===== src/rtl/simp_io_pkg.sv =====
// Shared definitions for the simpcpu memory-mapped I/O peripherals:
// console address map, STATUS bit layout and the UART transmitter state encoding.
package simp_io_pkg;

    localparam logic [15:0] CONSOLE_BASE = 16'h1000;

    localparam logic [15:0] REG_TXDATA = 16'd0;
    localparam logic [15:0] REG_STATUS = 16'd1;

    localparam int unsigned ST_FULL      = 0;
    localparam int unsigned ST_EMPTY     = 1;
    localparam int unsigned ST_BUSY      = 2;
    localparam int unsigned ST_OVF       = 3;
    localparam int unsigned ST_COUNT_LSB = 8;

    typedef enum logic [1:0] {
        UART_IDLE,
        UART_START,
        UART_DATA,
        UART_STOP
    } uart_state_e;

endpackage


===== src/rtl/simp_fifo.sv =====
// Synchronous FIFO with a combinational head output (dout) and an occupancy count.
// The caller is responsible for never pushing when full unless popping in the same cycle.
module simp_fifo #(
    parameter int unsigned WIDTH = 8,
    parameter int unsigned DEPTH = 8
) (
    input  logic                     clk,
    input  logic                     rst,
    input  logic                     push,
    input  logic                     pop,
    input  logic [WIDTH-1:0]         din,
    output logic [WIDTH-1:0]         dout,
    output logic                     full,
    output logic                     empty,
    output logic [$clog2(DEPTH):0]   count
);

    localparam int unsigned AW = $clog2(DEPTH);

    logic [WIDTH-1:0] r_mem [DEPTH];
    logic [AW-1:0]    r_wptr;
    logic [AW-1:0]    r_rptr;
    logic [AW:0]      r_count;

    always_ff @(posedge clk) begin
        if (push) begin
            r_mem[r_wptr] <= din;
        end
    end

    always_ff @(posedge clk or negedge rst) begin
        if (!rst) begin
            r_wptr  <= '0;
            r_rptr  <= '0;
            r_count <= '0;
        end else begin
            if (push) r_wptr <= r_wptr + 1'b1;
            if (pop)  r_rptr <= r_rptr + 1'b1;
            case ({push, pop})
                2'b10:   r_count <= r_count + 1'b1;
                2'b01:   r_count <= r_count - 1'b1;
                default: r_count <= r_count;
            endcase
        end
    end

    assign dout  = r_mem[r_rptr];
    assign full  = (r_count == (AW+1)'(DEPTH));
    assign empty = (r_count == '0);
    assign count = r_count;

endmodule


===== src/rtl/simp_uart_tx.sv =====
// Console output peripheral: decodes CPU writes to TXDATA/STATUS, buffers bytes
// in a FIFO and serialises them as 8N1 UART on txd.
module simp_uart_tx
    import simp_io_pkg::*;
#(
    parameter logic [15:0] BASE_ADDR    = CONSOLE_BASE,
    parameter int unsigned FIFO_DEPTH   = 8,
    parameter int unsigned CLKS_PER_BIT = 16
) (
    input  logic        clk,
    input  logic        rst,
    input  logic [15:0] addr,
    input  logic [15:0] wdata,
    input  logic        wr,
    output logic [15:0] rdata,
    output logic        sel,
    output logic        txd,
    output logic        tx_empty
);

    localparam int unsigned AW = $clog2(FIFO_DEPTH);
    localparam int unsigned BW = $clog2(CLKS_PER_BIT);
    localparam logic [BW-1:0] BAUD_LAST = BW'(CLKS_PER_BIT - 1);

    uart_state_e r_state, w_state_nxt;
    logic [BW-1:0] r_baud, w_baud_nxt;
    logic [2:0]    r_bit, w_bit_nxt;
    logic [7:0]    r_shift, w_shift_nxt;
    logic          r_txd, w_txd_nxt;
    logic          r_ovf;
    logic [15:0]   r_rdata;

    logic          w_hit_data, w_hit_stat;
    logic          w_push_req, w_push, w_pop;
    logic          w_ovf_set, w_ovf_clr;
    logic          w_full, w_empty, w_baud_end;
    logic [7:0]    w_dout;
    logic [AW:0]   w_count;
    logic [15:0]   w_status;
    logic          w_unused_hi;

    assign w_hit_data = (addr == BASE_ADDR + REG_TXDATA);
    assign w_hit_stat = (addr == BASE_ADDR + REG_STATUS);
    assign sel        = w_hit_data | w_hit_stat;

    // A pop in the same cycle frees a slot, so a push into a full FIFO still lands.
    assign w_push_req = wr & w_hit_data;
    assign w_push     = w_push_req & (~w_full | w_pop);
    assign w_ovf_set  = w_push_req & w_full & ~w_pop;
    assign w_ovf_clr  = wr & w_hit_stat & wdata[ST_OVF];
    assign w_unused_hi = ^wdata[15:8];

    simp_fifo #(
        .WIDTH (8),
        .DEPTH (FIFO_DEPTH)
    ) u_fifo (
        .clk   (clk),
        .rst   (rst),
        .push  (w_push),
        .pop   (w_pop),
        .din   (wdata[7:0]),
        .dout  (w_dout),
        .full  (w_full),
        .empty (w_empty),
        .count (w_count)
    );

    always_comb begin
        w_status                          = '0;
        w_status[ST_FULL]                 = w_full;
        w_status[ST_EMPTY]                = w_empty;
        w_status[ST_BUSY]                 = (r_state != UART_IDLE);
        w_status[ST_OVF]                  = r_ovf;
        w_status[ST_COUNT_LSB +: (AW+1)]  = w_count;
    end

    always_ff @(posedge clk or negedge rst) begin
        if (!rst) begin
            r_ovf   <= 1'b0;
            r_rdata <= '0;
        end else begin
            if (w_ovf_set)      r_ovf <= 1'b1;
            else if (w_ovf_clr) r_ovf <= 1'b0;
            r_rdata <= w_hit_stat ? w_status : '0;
        end
    end

    assign w_baud_end = (r_baud == BAUD_LAST);

    always_comb begin
        w_state_nxt = r_state;
        w_baud_nxt  = r_baud;
        w_bit_nxt   = r_bit;
        w_shift_nxt = r_shift;
        w_txd_nxt   = r_txd;
        w_pop       = 1'b0;
        if (r_state != UART_IDLE) begin
            w_baud_nxt = w_baud_end ? '0 : r_baud + 1'b1;
        end
        case (r_state)
            UART_IDLE: begin
                if (!w_empty) begin
                    w_pop       = 1'b1;
                    w_shift_nxt = w_dout;
                    w_txd_nxt   = 1'b0;
                    w_baud_nxt  = '0;
                    w_state_nxt = UART_START;
                end
            end
            UART_START: begin
                if (w_baud_end) begin
                    w_txd_nxt   = r_shift[0];
                    w_shift_nxt = {1'b0, r_shift[7:1]};
                    w_bit_nxt   = '0;
                    w_state_nxt = UART_DATA;
                end
            end
            UART_DATA: begin
                if (w_baud_end) begin
                    if (r_bit == 3'd7) begin
                        w_txd_nxt   = 1'b1;
                        w_state_nxt = UART_STOP;
                    end else begin
                        w_txd_nxt   = r_shift[0];
                        w_shift_nxt = {1'b0, r_shift[7:1]};
                        w_bit_nxt   = r_bit + 1'b1;
                    end
                end
            end
            UART_STOP: begin
                // Chain straight into the next start bit so back-to-back bytes have no gap.
                if (w_baud_end) begin
                    if (!w_empty) begin
                        w_pop       = 1'b1;
                        w_shift_nxt = w_dout;
                        w_txd_nxt   = 1'b0;
                        w_state_nxt = UART_START;
                    end else begin
                        w_state_nxt = UART_IDLE;
                    end
                end
            end
            default: w_state_nxt = UART_IDLE;
        endcase
    end

    always_ff @(posedge clk or negedge rst) begin
        if (!rst) begin
            r_state <= UART_IDLE;
            r_baud  <= '0;
            r_bit   <= '0;
            r_shift <= '0;
            r_txd   <= 1'b1;
        end else begin
            r_state <= w_state_nxt;
            r_baud  <= w_baud_nxt;
            r_bit   <= w_bit_nxt;
            r_shift <= w_shift_nxt;
            r_txd   <= w_txd_nxt;
        end
    end

    assign txd      = r_txd;
    assign rdata    = r_rdata;
    assign tx_empty = w_empty & (r_state == UART_IDLE);

endmodule


===== config.mk =====
export PLATFORM = asap7
export DESIGN_NAME = simp_uart_tx
export DESIGN_NICKNAME = d
export VERILOG_FILES = /design/src/rtl/simp_io_pkg.sv /design/src/rtl/simp_fifo.sv /design/src/rtl/simp_uart_tx.sv
export SDC_FILE = /design/constraint.sdc
export NUM_CORES = 1
export LEC_CHECK = 0
export BUFFER_PORTS_ARGS = -buffer_cell BUFx2_ASAP7_75t_R
export CELL_PAD_IN_SITES_DETAIL_PLACEMENT = 1
export CELL_PAD_IN_SITES_GLOBAL_PLACEMENT = 1
export CORE_MARGIN = 1
export CORE_UTILIZATION = 52
export CORNER = TC
export DETAILED_ROUTE_END_ITERATION = 10
export PLACE_DENSITY_LB_ADDON = 0.2
export SLEW_MARGIN = 20
export SYNTH_ARGS = -nofsm -noshare
export SYNTH_HDL_FRONTEND = slang
export SYNTH_SLANG_ARGS = --single-unit
export TNS_END_PERCENT = 5

===== constraint.sdc =====
# times in ps, capacitances in fF
create_clock -name clk -period 550 [get_ports clk]
set_clock_uncertainty 15 [all_clocks]
set_input_delay 110 -clock clk [delete_from_list [all_inputs] [get_ports clk]]
set_output_delay 110 -clock clk [all_outputs]
set_load 2 [all_outputs]

### After elaboration in Yosys (flattened, before gate mapping)

Memories as Yosys holds them, arrays and structs flattened.
Index checks and enable logic that the tools add are counted.

| storage, ports and cells | value |
|---|---|
| bits in registers | 41 |
| bits in writable memories | 64 |
| input port bits | 35 |
| output and inout port bits | 19 |
| word-level logic and storage cells | 90 |
| memories | 1 |

Memories:

| name | depth | width | rd ports | clocked after Yosys merged registers in | write ports | RTL line | RTL |
|---|---|---|---|---|---|---|---|
| u_fifo.r_mem | 8 | 8 | 1 | 0 | 1 | simp_fifo.sv:20 | `logic [WIDTH-1:0] r_mem [DEPTH];` |

| cells by class | value |
|---|---|
| add/sub/neg operators | 6 |
| equal/unequal tests | 16 |
| muxes and demuxes | 36 |
| bitwise gates (word level) | 11 |
| reduce and logical (&&, ||, !) cells | 10 |

Operator list:

| operator | count |
|---|---|
| $mux 8 | 5 |
| $eq 16x13->1 const B | 2 |
| $pmux 8 s4 | 1 |
| $mux 4 | 4 |
| $mux 1 | 12 |
| $mux 12 | 1 |
| $ne 2x2->1 const B | 6 |
| $mux 2 | 5 |
| $add 3x1->3 const B | 3 |
| $mux 3 | 3 |
| $add 4x1->4 const B | 2 |
| $eq 4x4->1 const B | 2 |
| $pmux 2 s4 | 1 |
| $pmux 4 s2 | 1 |
| $reduce_and 4->1 | 2 |
| $reduce_bool 2->1 | 4 |
| $and 1x1->1 | 7 |
| $eq 2x2->1 const B | 3 |
| $pmux 3 s2 | 1 |
| $reduce_and 5->1 | 1 |
| $eq 2x1->1 const B | 2 |
| $logic_not 4->1 | 1 |
| $pmux 1 s4 | 1 |
| $sub 4x1->4 const B | 1 |
| 6 further kinds | 8 |

### Longest topological paths before layout

Gate-level depths: netlist (run 1).

| logic depth | value |
|---|---|
| depth after elaboration | 8 |
| gate-level depth with buffers | 10 |
| gate-level depth less buffers | 9 |

### Hierarchy

Synthesis (run 1) repeated with hierarchy kept, for this count alone.

| unflattened totals | value |
|---|---|
| cell total of the unflattened synthesis | 547 |
| area, all modules | 74.562 µm² |

By module, submodules not included:

| module | times used | cells each | area each (µm²) | sequential area each (µm²) |
|---|---|---|---|---|
| simp_fifo | 1 | 383 | 51.045 | 22.453 |
| simp_uart_tx | 1 | 164 | 23.518 | 10.235 |

### Least setup slack after synthesis (run 1)

Ideal clock, no wire load.

| timing path | value |
|---|---|
| kind | input-to-reg |
| start point | in addr[1] |
| end point | reg u_fifo.r_count[2] (netlist: u_fifo.count[2]) |
| setup time | 18.9 ps |
| data arrival time | 375.1 ps |
| data required time | 516.1 ps |
| path slack | 141.0 ps |
| stages on the path | 9 |
| cells stage by stage | OR4x1 INVx1 AND5x1 NOR2x1 FAx1 INVx1 AND4x1 AO21x1 XNOR2x2 |

| on the way | value |
|---|---|
| word-level cells in the longest chain between the ends | 5 |

RTL lines:

| element | RTL line | RTL |
|---|---|---|
| start: declaration | simp_uart_tx.sv:12 | `input logic [15:0] addr,` |
| $eq 16x13->1 (*) | simp_uart_tx.sv:42 | `assign w_hit_data = (addr == BASE_ADDR + REG_TXDATA);` |
| $and 1x1->1 (*) | simp_uart_tx.sv:47 | `assign w_push_req = wr & w_hit_data;` |
| $and 1x1->1 (*) | simp_uart_tx.sv:48 | `assign w_push = w_push_req & (~w_full \| w_pop);` |
| $eq 2x1->1 / $eq 2x2->1 (equally long branches) | simp_fifo.sv:39 | `case ({push, pop})` |
| $pmux 4 s2 / $reduce_bool 2->1 (equally long branches) | - |  |
| end signal: assignment | simp_fifo.sv:40 | `2'b10: r_count <= r_count + 1'b1;` |
| end signal: assignment | simp_fifo.sv:41 | `2'b01: r_count <= r_count - 1'b1;` |
| end signal: assignment | simp_fifo.sv:42 | `default: r_count <= r_count;` |
| end: declaration | simp_fifo.sv:23 | `logic [AW:0] r_count;` |

Every way passes the cells marked *; elsewhere a longest branch is shown, timed or not.
A chain may end at the register's enable or synchronous reset.

### Worst setup path after layout (run 1)

| timing path | value |
|---|---|
| start point | reg r_state[1] |
| end point | reg u_fifo.r_count[2] (netlist: u_fifo.count[2]) |

| on the way | value |
|---|---|
| word-level cells in the longest chain between the ends | 6 |

RTL lines:

| element | RTL line | RTL |
|---|---|---|
| start: declaration | simp_uart_tx.sv:25 | `uart_state_e r_state, w_state_nxt;` |
| start signal: assignment | simp_uart_tx.sv:155 | `r_state <= w_state_nxt;` |
| $eq 2x2->1 / $logic_not 2->1 (equally long branches) | simp_uart_tx.sv:100 | `case (r_state)` |
| $pmux 1 s2 (*) | simp_uart_tx.sv:100 |  |
| $or 1x1->1 | simp_uart_tx.sv:48 |  |
| $and 1x1->1 | simp_uart_tx.sv:48 |  |
| $eq 2x1->1 / $eq 2x2->1 (equally long branches) | simp_fifo.sv:39 |  |
| $pmux 4 s2 / $reduce_bool 2->1 (equally long branches) | - |  |

Marked as above.

==> impl_results.md, run 1 <==
- Run status: finished clean
- Routed length on M2: ~550 µm
- Share of layout cells above drive strength 1: 27.80%
- Final WL: 1405 µm
- Most frequent CP cell: AO21x1
- Post-Syn Area: approximately 75 µm²
- Dominant cells by area after synthesis: DFFHQNx1, DFFASRHQNx1, NAND2x1, OA211x2, NOR2x1
- Cell leakage power: 0.07257 µW
- Via-to-Cell Ratio: 6.902
- Floorplan row count: 44
- Final setup violation count: 0
- Total clock sinks: 101
- Transition time at the pin with the least slew margin: 223.4 ps
- Maximum number of pins on one net before global-route repair: a little under 70
- Overall fraction of global-route tracks in use: 9.037%
- Critical path, cell by cell: OR5x1 -> OR2x6 -> AO21x1 -> NOR2x1 -> FAx1 -> INVx1 -> AND4x1 -> AO21x1 -> XNOR2x2
- Setup TNS: 0 ps
- Crit Reg-Reg Startpoint: r_state[1]$_DFFE_PN0P_
- WL per Instance: 1.999 µm
- Total clock buffers created by CTS: 9
- Synth top area share: 24.79%
- DRC violations left: 0
- Type of the most critical hold path: input pin to register
- Terminus of the critical flop-to-flop path: u_fifo.count[2]$_DFFE_PN0P_
- WS Path Type: register to register
- Delay of the slowest cell on the worst path: 93 ps
- Die area: just under 200 µm²
- Global-route wire length before repair: 2269 µm
- Part of the cycle the worst path needs: 78.59%
- Final hold violation count: 0
- Placeable core area: 142.4 µm²
- Gate count after technology mapping: 552
- CTS max path bufs: 2
- Clk Tree Root Cell: BUFx4
- Number of cells on the worst reg-to-reg path: 9
- Power per cell area: 4263 mW/mm²
- Crit path time final: 432.2 ps
- Net total in the final layout: 646
- Synthesis-to-layout area growth: 7.340%
- Final Max Slew Viols: 0
- Initial core utilization: 52.86%
- Crit. path cell count: 9
- Violation count after the first detailed-routing iteration: 78
- CP startpoint: r_state[1]$_DFFE_PN0P_
- Total power draw: 344.5 µW
- Top achievable clock speed: between 2000 and 2500 MHz
- Mean instance size in the synthesized netlist: between 0.1 and 0.15 µm²
- Half-perimeter wire length of the detailed placement result: roughly 950 µm
- # IOs: 54
- M3 WL: 731 µm
- Peak VDD IR: 1.292 mV
- Normalized max-slew margin: between 30% and 40%
- Final cell count without fillers: between 700 and 800
- Critical path fanouts, max: 9
- Critical Path Slowest Stage Cell: DFFASRHQNx1
- Clock Pin Slew Worst Setup and Hold Paths: 29 ps
- Overflow left after global routing: 0
- Placer Congestion: ~0.54
- Count of maximum capacitance violations: 0
- Antenna diode count: 0
- FILL cells: 1,022
- Register-to-register setup slack: 118 ps
- WP data arrival: 467 ps
- Family with the most delay on the worst path: simple AND/OR/NAND/NOR gates
- Count of buffers from port buffering: 37
- Portion of the post-synthesis area used by sequential elements: 43.42%
- Number of nets with antenna violations after detailed routing: 0
- Unrepaired setup endpoints after global routing: no
- Total length of routed M4 wires: approximately 99 µm
- Total number of H-tree levels: 3
- Placed cells: slightly below 700
- Hold Buf Count CTS: 0
- Count of buffering cells on the critical path with inverters included: 1
- TritonCTS clock tree: done
- Req. time, crit path: just under 600 ps
- Largest area contributor in the synthesized netlist: DFFHQNx1
- Worst skew pair latency: 67 ps
- Number of different library cells in the post-synthesis netlist: 39
- Share of async-settable or async-resettable flops after synthesis: about 37%
- Number of buffers inserted by post-CTS setup repair: 0
- Predominant post-synthesis flop cell: DFFHQNx1
- Element type at the critical path end: register
- Number of global-route vias before repair: between 4,000 and 5,000
- Vias: approximately 4,900
- Flop and latch count out of synthesis: 101
- Count of TritonRoute iterations in the first routing pass: 3
- Setup crit start kind: register
- Vertical die dimension: 14.03 µm
- Ys Warns: 1
- CP Capture Point: u_fifo.count[2]$_DFFE_PN0P_
- Post-cts repair resize count: 0
- Die Wd: 14.03 µm
metrics by stage:
step	hold slack (ps)	setup WS (ps)	cell area (µm²)	util [%]
floorplan	39.26	141.0	77.16	-
global placement	41.07	84.92	78.66	55.23
detailed placement	41.96	83.76	78.66	55.23
CTS	38.21	118.6	80.80	56.74
global route	35.05	102.8	80.80	56.74
finish	40.58	117.8	80.80	56.74
layout make-up:
type | instances | area (µm²) | share of cell area (%)
Multi-Input combinational cell | 341 | 35.27 | 43.65
Sequential cell | 101 | 32.69 | 40.45
Inverter | 71 | 3.120 | 3.861
Timing Repair Buffer | 41 | 3.047 | 3.771
Tap cell | 88 | 2.566 | 3.176
Tie cell | 45 | 1.968 | 2.436
Clock buffer | 13 | 1.881 | 2.328
Clock inverter | 3 | 0.2624 | 0.3248
layer usage:
metal | up-vias | part of all wire (%) | GRT usage, %
M4 | 38 | 7.0 | 2.480
M6 | 0 | 0 | 0
M3 | 180 | 52 | 19.28
M2 | 2714 | 39 | 19.59
M1 | 1920 | - | -
M7 | - | 0 | 0
M5 | 0 | 1.9 | 2.398
cell families (layout without fill, tap and decap cells):
family,after synthesis,count (layout),share of synthesized area (%)
and+or+nand+nor,186,186,23.88
AOI/OAI and AO/OA,145,145,20.78
buffers and inverters,108,128,9.607
adders and majority gates,1,1,0.2712
DFF,101,101,43.42
xor gates and xnor gates,9,9,1.917
other,2,45,0.1162
report_power, final:
group | switching, µW | internal (µW)
logic | 8.23 | 2.99
clock network | 75.5 | 69.0
registers | 0.0194 | 189
total | 83.7 | 261
cells in the mapped netlist, drive strengths merged, types with 2 or more instances:
master and instances:
BUF 37, OR2 4, OR5 8, DFFASRHQN 37
AND3 14, DFFHQN 64, OAI21 5, NOR2 45
AND5 7, OR4 8, AO21 46, INV 71
AOI21 4, AOI221 2, AOI22 7, XNOR2 9
OR3 22, AND2 7, OA211 41, OA21 36
NAND2 68
flip-flops by register name (all words and copies together) (netlist names):
| register | flops |
|---|---|
| r_shift | 8 |
| r_ovf | 1 |
| u_fifo.r_mem | 64 |
| u_fifo.count | 4 |
| rdata | 8 |
| r_bit | 3 |
| r_baud | 4 |
| u_fifo.r_rptr | 3 |
| txd | 1 |
| u_fifo.r_wptr | 3 |
| r_state | 2 |
worst min path at each step:
stage	slack (ps)	start	cells after the start	endpoint
after floorplan	39	r_shift[1]$_DFFE_PN0P_	1	r_shift[1]$_DFFE_PN0P_
after global placement	41	r_shift[2]$_DFFE_PN0P_	1	r_shift[2]$_DFFE_PN0P_
after detailed placement	42	r_shift[1]$_DFFE_PN0P_	1	r_shift[1]$_DFFE_PN0P_
after CTS	38	addr[0]	2	r_ovf$_DFFE_PN0P_
after global routing	35	addr[0]	2	r_ovf$_DFFE_PN0P_
final	41	addr[0]	2	r_ovf$_DFFE_PN0P_
worst register-to-register path, stage by stage, from the launching register on:
cell,delay [ps]
DFFASRHQNx1,93
OR5x1,73
OR2x6,39
AO21x1,42
NOR2x1,34
FAx1,32
INVx1,16
AND4x1,30
AO21x1,20
XNOR2x2,25
layout by cell type (no fill, tap or decap), types with 9 or more instances in the layout:
| master | n |
|---|---|
| DFFHQNx1 | 64 |
| BUFx2 | 37 |
| AND3x1 | 13 |
| XNOR2x2 | 9 |
| DFFASRHQNx1 | 37 |
| OA21x2 | 36 |
| INVx1 | 70 |
| AO21x1 | 38 |
| OA211x2 | 41 |
| OR3x1 | 22 |
| NAND2x1 | 67 |
| BUFx4 | 9 |
| TIEHIx1 | 37 |
| NOR2x1 | 45 |
Power figures use the tool's default switching activity.
==> run 2: changes to the inputs <==
--- a/config.mk
+++ b/config.mk
@@ -9,7 +9,7 @@
 export CELL_PAD_IN_SITES_DETAIL_PLACEMENT = 1
 export CELL_PAD_IN_SITES_GLOBAL_PLACEMENT = 1
 export CORE_MARGIN = 1
-export CORE_UTILIZATION = 52
+export CORE_UTILIZATION = 48
 export CORNER = TC
 export DETAILED_ROUTE_END_ITERATION = 10
 export PLACE_DENSITY_LB_ADDON = 0.2
==> constraint.sdc (replaced) <==
# times in ps, capacitances in fF
create_clock -name clk -period 400 [get_ports clk]
set_clock_uncertainty 15 [all_clocks]
set_input_delay 80 -clock clk [delete_from_list [all_inputs] [get_ports clk]]
set_output_delay 80 -clock clk [all_outputs]
set_load 2 [all_outputs]
==> impl_results.md, run 2 (synthesis results as in run 1) <==
- Run status: finished clean
- Placed cells: ~700
- Final hold violation count: 0
- Crit path time final: 384.2 ps
- Net total in the final layout: 666
- Final cell count without fillers: ~730
- Total clock sinks: 101
- Type of the most critical hold path: input pin to register
- Setup Slack @ Placement: 6.473 ps
- Violation count after the first detailed-routing iteration: 108
- Critical path, cell by cell: AND3x1 -> AND2x2 -> NAND2x1 -> INVx2 -> BUFx2
- Number of nets with antenna violations after detailed routing: 0
- Maximum number of pins on one net before global-route repair: 52
- Leading cell types in the layout, fill and taps excluded: INVx1, NAND2x1, DFFHQNx1
- Clock Pin Slew Worst Setup and Hold Paths: 33 ps
- FILL cells: ~1,100
- Via-to-Cell Ratio: 6.893
- Antenna diode count: 0
- DRC violations left: 0
- WS Path Type: register to output port
- WL per Instance: about 2 µm
- Die Wd: between 10 and 15 µm
- Delay of the slowest cell on the worst path: 79 ps
- Cell leakage power: 0.07720 µW
- WP data arrival: 289 ps
- Power per cell area: 5334 mW/mm²
- Critical path fanouts, max: 7
- Final setup violation count: 0
- TritonCTS clock tree: done
- Peak VDD IR: 1.977 mV
- Placer Congestion: 0.5317
- Overflow left after global routing: 0
- Count of maximum capacitance violations: 0
- Total clock buffers created by CTS: 9
- Vias: between 5,000 and 6,000
- Floorplan row count: 46
- Overall fraction of global-route tracks in use: 8.731%
- Vertical die dimension: 14.52 µm
- Die area: 210.9 µm²
- Total number of H-tree levels: 3
- Final Max Slew Viols: 0
- Register area: 32.69 µm²
- Top achievable clock speed: 2603 MHz
- Initial core utilization: 48.59%
- Half-perimeter wire length of the detailed placement result: 1038 µm
- Normalized max-slew margin: between 40% and 50%
- Post-cts repair resize count: 0
- Placeable core area: approximately 150 µm²
- Leading cell type in the layout, fill and taps excluded: INVx1
- Setup TNS: 0 ps
- Final WL: 1453 µm
- Number of global-route vias before repair: between 4,000 and 5,000
- Worst skew pair latency: 69 ps
- Setup crit start kind: register
- Count of TritonRoute iterations in the first routing pass: 2
- # IOs: 54
- Clk Tree Root Cell: BUFx4
- CTS max path bufs: 2
- Multi-input gate area in the final layout: 35.27 µm²
- Global-route wire length before repair: 2354 µm
- Share of layout cells above drive strength 1: ~30%
- Transition time at the pin with the least slew margin: 185.5 ps
- Largest register by flop count: u_fifo.r_mem
- Critical Path Slowest Stage Cell: DFFASRHQNx1
- Req. time, crit path: 305 ps
- Element type at the critical path end: output port
- Crit path setup slack, layout: about 16 ps
- Count of buffers from port buffering: 37
- Flip-flop count of the largest register, all copies and words added: 64
- Synthesis-to-layout area growth: 9.955%
- Number of buffers inserted by post-CTS setup repair: 0
- Part of the cycle the worst path needs: 96.05%
- Hold Buf Count CTS: 0
- Unrepaired setup endpoints after global routing: no
[run 2: cell count changes in the layout (fill, tap and decap cells not counted), sizes merged]
cell	delta
CKINVDC	+1
INV	+3
BUF	+16
[run 2: worst paths after layout]
| kind | start | to | slack [ps] | cells after the start |
|---|---|---|---|---|
| worst max-delay path | u_fifo.count[0]$_DFFE_PN0P_ | tx_empty | 16 | 5 |
| worst min-delay path | addr[0] | r_ovf$_DFFE_PN0P_ | 6 | 2 |
| worst max register to register | r_baud[1]$_DFF_PN0_ | u_fifo.count[2]$_DFFE_PN0P_ | 29 | 9 |
| worst min register to register | txd$_DFFE_PN1P_ | txd$_DFFE_PN1P_ | 40 | 1 |
| max in group asynchronous | rst | txd$_DFFE_PN1P_ | 280 | 1 |
| min in group asynchronous | rst | r_baud[2]$_DFF_PN0_ | 15 | 1 |
[run 2: per-layer routing]
| metal | GRT usage (%) | wire length [µm] | vias to the layer above |
|---|---|---|---|
| M5 | 2.662 | 33 | 0 |
| M3 | 17.82 | 722 | 171 |
| M4 | 2.028 | 84 | 33 |
| M1 | - | - | 1960 |
| M2 | 19.95 | 613 | 2847 |
| M7 | 0 | 0 | - |
| M6 | 0 | 0 | 0 |
[run 2: layout make-up]
class,count,share of cell area [%]
Clock inverter,7,1.110
Multi-Input combinational cell,341,42.61
Sequential cell,101,39.49
Clock buffer,9,1.110
Inverter,71,3.770
Timing Repair Buffer,61,6.289
Tap cell,92,3.241
Tie cell,45,2.378
[run 2: critical path: cells and delay by family, from the launching register on]
kind	cells	cell delay (ps)
buffers and inverters	2	42
AND/OR/NAND/NOR	3	99
flip-flops	1	79
[run 2: metrics by stage]
stage | instance area [µm²] | total power, µW | hold slack, ps | util, %
6_report | 82.77 | 441.5 | 6.410 | 53.43
5_1_grt | 82.77 | 453.0 | 3.427 | 53.43
4_1_cts | 82.77 | 443.1 | 5.633 | 53.43
3_5_place_dp | 80.93 | 285.9 | 42.30 | 52.24
3_3_place_gp | 80.93 | 285.5 | 40.69 | 52.24
2_1_floorplan | 77.16 | 276.8 | 38.33 | -
[run 2: power breakdown]
part / switching (µW) / internal [µW] / leakage [µW] / total (µW)
Clock: 114 / 52.0 / 0.00196 / 166
Combinational: 11.5 / 4.12 / 0.0555 / 15.7
Sequential: 0.0271 / 259 / 0.0197 / 259
Total: 126 / 315 / 0.0772 / 442
==> run 3: changes to the inputs <==
--- a/config.mk
+++ b/config.mk
@@ -9,10 +9,10 @@
 export CELL_PAD_IN_SITES_DETAIL_PLACEMENT = 1
 export CELL_PAD_IN_SITES_GLOBAL_PLACEMENT = 1
 export CORE_MARGIN = 1
-export CORE_UTILIZATION = 48
+export CORE_UTILIZATION = 43
 export CORNER = TC
 export DETAILED_ROUTE_END_ITERATION = 10
-export PLACE_DENSITY_LB_ADDON = 0.2
+export PLACE_DENSITY_LB_ADDON = 0.1
 export SLEW_MARGIN = 20
 export SYNTH_ARGS = -nofsm -noshare
 export SYNTH_HDL_FRONTEND = slang
==> constraint.sdc (replaced) <==
# times in ps, capacitances in fF
create_clock -name clk -period 320 [get_ports clk]
set_clock_uncertainty 15 [all_clocks]
set_input_delay 64 -clock clk [delete_from_list [all_inputs] [get_ports clk]]
set_output_delay 64 -clock clk [all_outputs]
set_load 2 [all_outputs]
==> impl_results.md, run 3 (synthesis results as in run 1) <==
- Run status: complete, but fails checks
- Failing checks: setup timing
- Overall fraction of global-route tracks in use: 7.958%
- Net switching component of the power: 150.5 µW
- Worst skew pair latency: just under 70 ps
- Vertical die dimension: 15.23 µm
- Count of maximum capacitance violations: 0
- Type of the most critical hold path: input pin to register
- Leading cell type in the layout, fill and taps excluded: INVx1
- Grt M4 use: 1.786%
- Flip-flop count of the largest register, all copies and words added: 64
- Number of cells on the worst reg-to-reg path: 9
- Final setup violation count: 63
- Global-route wire length before repair: 2372 µm
- Total power draw: 576.0 µW
- Req. time, crit path: 356 ps
- Vias: 5,025
- Power per cell area: about 6700 mW/mm²
- Number of global-route vias before repair: 4,953
- Part of the total power dissipated in the clock network: 40.0%
- Peak VDD IR: around 2.3 mV
- DRC violations left: 0
- # IOs: 54
- Count of TritonRoute iterations in the first routing pass: 3
- Unrepaired setup endpoints after global routing: yes
- Routed length on M2: 647 µm
- Crit Reg-Reg Startpoint: r_baud[1]$_DFF_PN0_
- WS Path Type: register to register
- Final hold violation count: 0
- Placer Congestion: 0.5471
- Part of the cycle the worst path needs: 106.2%
- Placeable core area: 170.8 µm²
- Cell leakage power: 0.08592 µW
- Normalized max-slew margin: 65.11%
- Hold path cells: 3
- Via-to-Cell Ratio: between 6 and 7
- Overflow left after global routing: 0
- Family with the most delay on the worst path: simple AND/OR/NAND/NOR gates
- Final core area utilization: 50.71%
- Fraction of power consumed by combinational cells: roughly 3.7%
- Hold_sp: addr[0]
- Count of buffering cells on the critical path with inverters included: 1
- Crit path setup slack, layout: -19.80 ps
- Setup Slack @ Placement: -55.74 ps
- Initial core utilization: approximately 44%
- Critical Path Slowest Stage Cell: DFFASRHQNx1
- Final WL: 1446 µm
- Setup TNS: -367.1 ps
- CTS max path bufs: 2
- Terminus of the critical flop-to-flop path: u_fifo.count[2]$_DFFE_PN0P_
- Half-perimeter wire length of the detailed placement result: 1048 µm
- Sequential fraction of design power: 56.3%
- Crit path time final: 339.8 ps
- Antenna diode count: 0
- Maximum number of pins on one net before global-route repair: 68
- Floorplan row count: 48
- Largest register by flop count: u_fifo.r_mem
- Violation count after the first detailed-routing iteration: 49
- Clk Tree Root Cell: BUFx4
- Total clock sinks: 101
- Clock Pin Slew Worst Setup and Hold Paths: roughly 30 ps
- Transition time at the pin with the least slew margin: ~110 ps
- Internal power: 425.5 µW
- Placed cells: 733
- Delay of the slowest cell on the worst path: 67 ps
- Die area: 232.0 µm²
- M3 WL: 704 µm
- Top achievable clock speed: between 2000 and 3000 MHz
- Total clock buffers created by CTS: 9
- Setup crit start kind: register
- Die Wd: roughly 15 µm
- Endpoint with the worst hold slack: r_ovf$_DFFE_PN0P_
- Share of layout cells above drive strength 1: 33.63%
- Final cell count without fillers: 759
- Fraction of power spent switching nets: 26.12%
- M2 track utilization from global routing: 18.95%
- Register-to-register setup slack: -20 ps
- TritonCTS clock tree: done
- Total number of H-tree levels: 3
- Number of nets with antenna violations after detailed routing: 0
- Global Route M3 Usage: 15.85%
- WP data arrival: 376 ps
- Final Max Slew Viols: 0
- WL per Instance: 1.905 µm
- Element type at the critical path end: register
- Critical path fanouts, max: 4
- Net total in the final layout: 694
- Critical path, cell by cell: OR5x1 -> OR2x6 -> AO21x2 -> NOR2x2 -> FAx1 -> INVx1 -> AND4x1 -> AO21x1 -> XNOR2x2
- Layer carrying the most global-route usage: M2
- Synthesis-to-layout area growth: 15.03%
- Count of buffers from port buffering: 37
- Leading cell types in the layout, fill and taps excluded: INVx1, NAND2x1, DFFHQNx1
- Total length of routed M4 wires: roughly 62 µm
==> run 3: cell type report <==
cell class | instances | area (µm²)
Timing Repair Buffer | 89 | 8.398
Tap cell | 96 | 2.799
Clock buffer | 11 | 1.429
Tie cell | 45 | 1.968
Multi-Input combinational cell | 341 | 35.47
Fill cell | 1156 | 84.17
Inverter | 71 | 3.120
Sequential cell | 101 | 32.69
Clock inverter | 5 | 0.7144
==> run 3: stage by stage <==
| step | area [µm²] | hold WS [ps] |
|---|---|---|
| floorplan | 77.23 | 22.33 |
| global placement | 83.16 | 40.81 |
| detailed placement | 83.16 | 41.73 |
| CTS | 86.30 | 4.200 |
| global route | 86.59 | 3.297 |
| finish | 86.59 | 6.175 |
==> run 3: how the worst max path moves through the flow <==
stage                      startpoint                      endpoint  depth (start not counted)
6_report          r_baud[1]$_DFF_PN0_   u_fifo.count[2]$_DFFE_PN0P_                          9
5_1_grt           r_baud[1]$_DFF_PN0_   u_fifo.count[2]$_DFFE_PN0P_                          9
4_1_cts           r_baud[0]$_DFF_PN0_   u_fifo.count[2]$_DFFE_PN0P_                          9
3_5_place_dp                 addr[15]  u_fifo.r_mem[6][5]$_DFFE_PP_                          8
3_3_place_gp                 addr[10]  u_fifo.r_mem[3][4]$_DFFE_PP_                          8
2_1_floorplan  r_state[1]$_DFFE_PN0P_   u_fifo.count[2]$_DFFE_PN0P_                         10
==> run 3: timing repair <==
action,in CTS,in global routing
endpoints found under the hold margin,22,0
setup buffers,7,2
hold buffers,1,0
pin swaps,4,14
resized for setup,4,2
setup endpoints to repair,46,57
==> run 3: power by group through the flow <==
stage / Clock [µW] / Combinational [µW] / Sequential [µW]
2_1_floorplan: 0 / 8.13 / 338
3_3_place_gp: 0 / 20.6 / 338
3_5_place_dp: 0 / 20.9 / 338
4_1_cts: 236 / 21.1 / 324
5_1_grt: 244 / 22.9 / 324
6_report: 231 / 21.2 / 324
==> run 3: worst register-to-register path, stage by stage, from the launching register on <==
cell	delay [ps]
DFFASRHQNx1	67
OR5x1	58
OR2x6	33
AO21x2	30
NOR2x2	15
FAx1	23
INVx1	14
AND4x1	28
AO21x1	18
XNOR2x2	23
==> run 3: per-layer routing <==
metal,up-vias,part of all wire [%]
M1,2016,-
M2,2840,45
M3,135,49
M4,34,4.3
M5,0,2.1
M6,0,0
M7,-,0
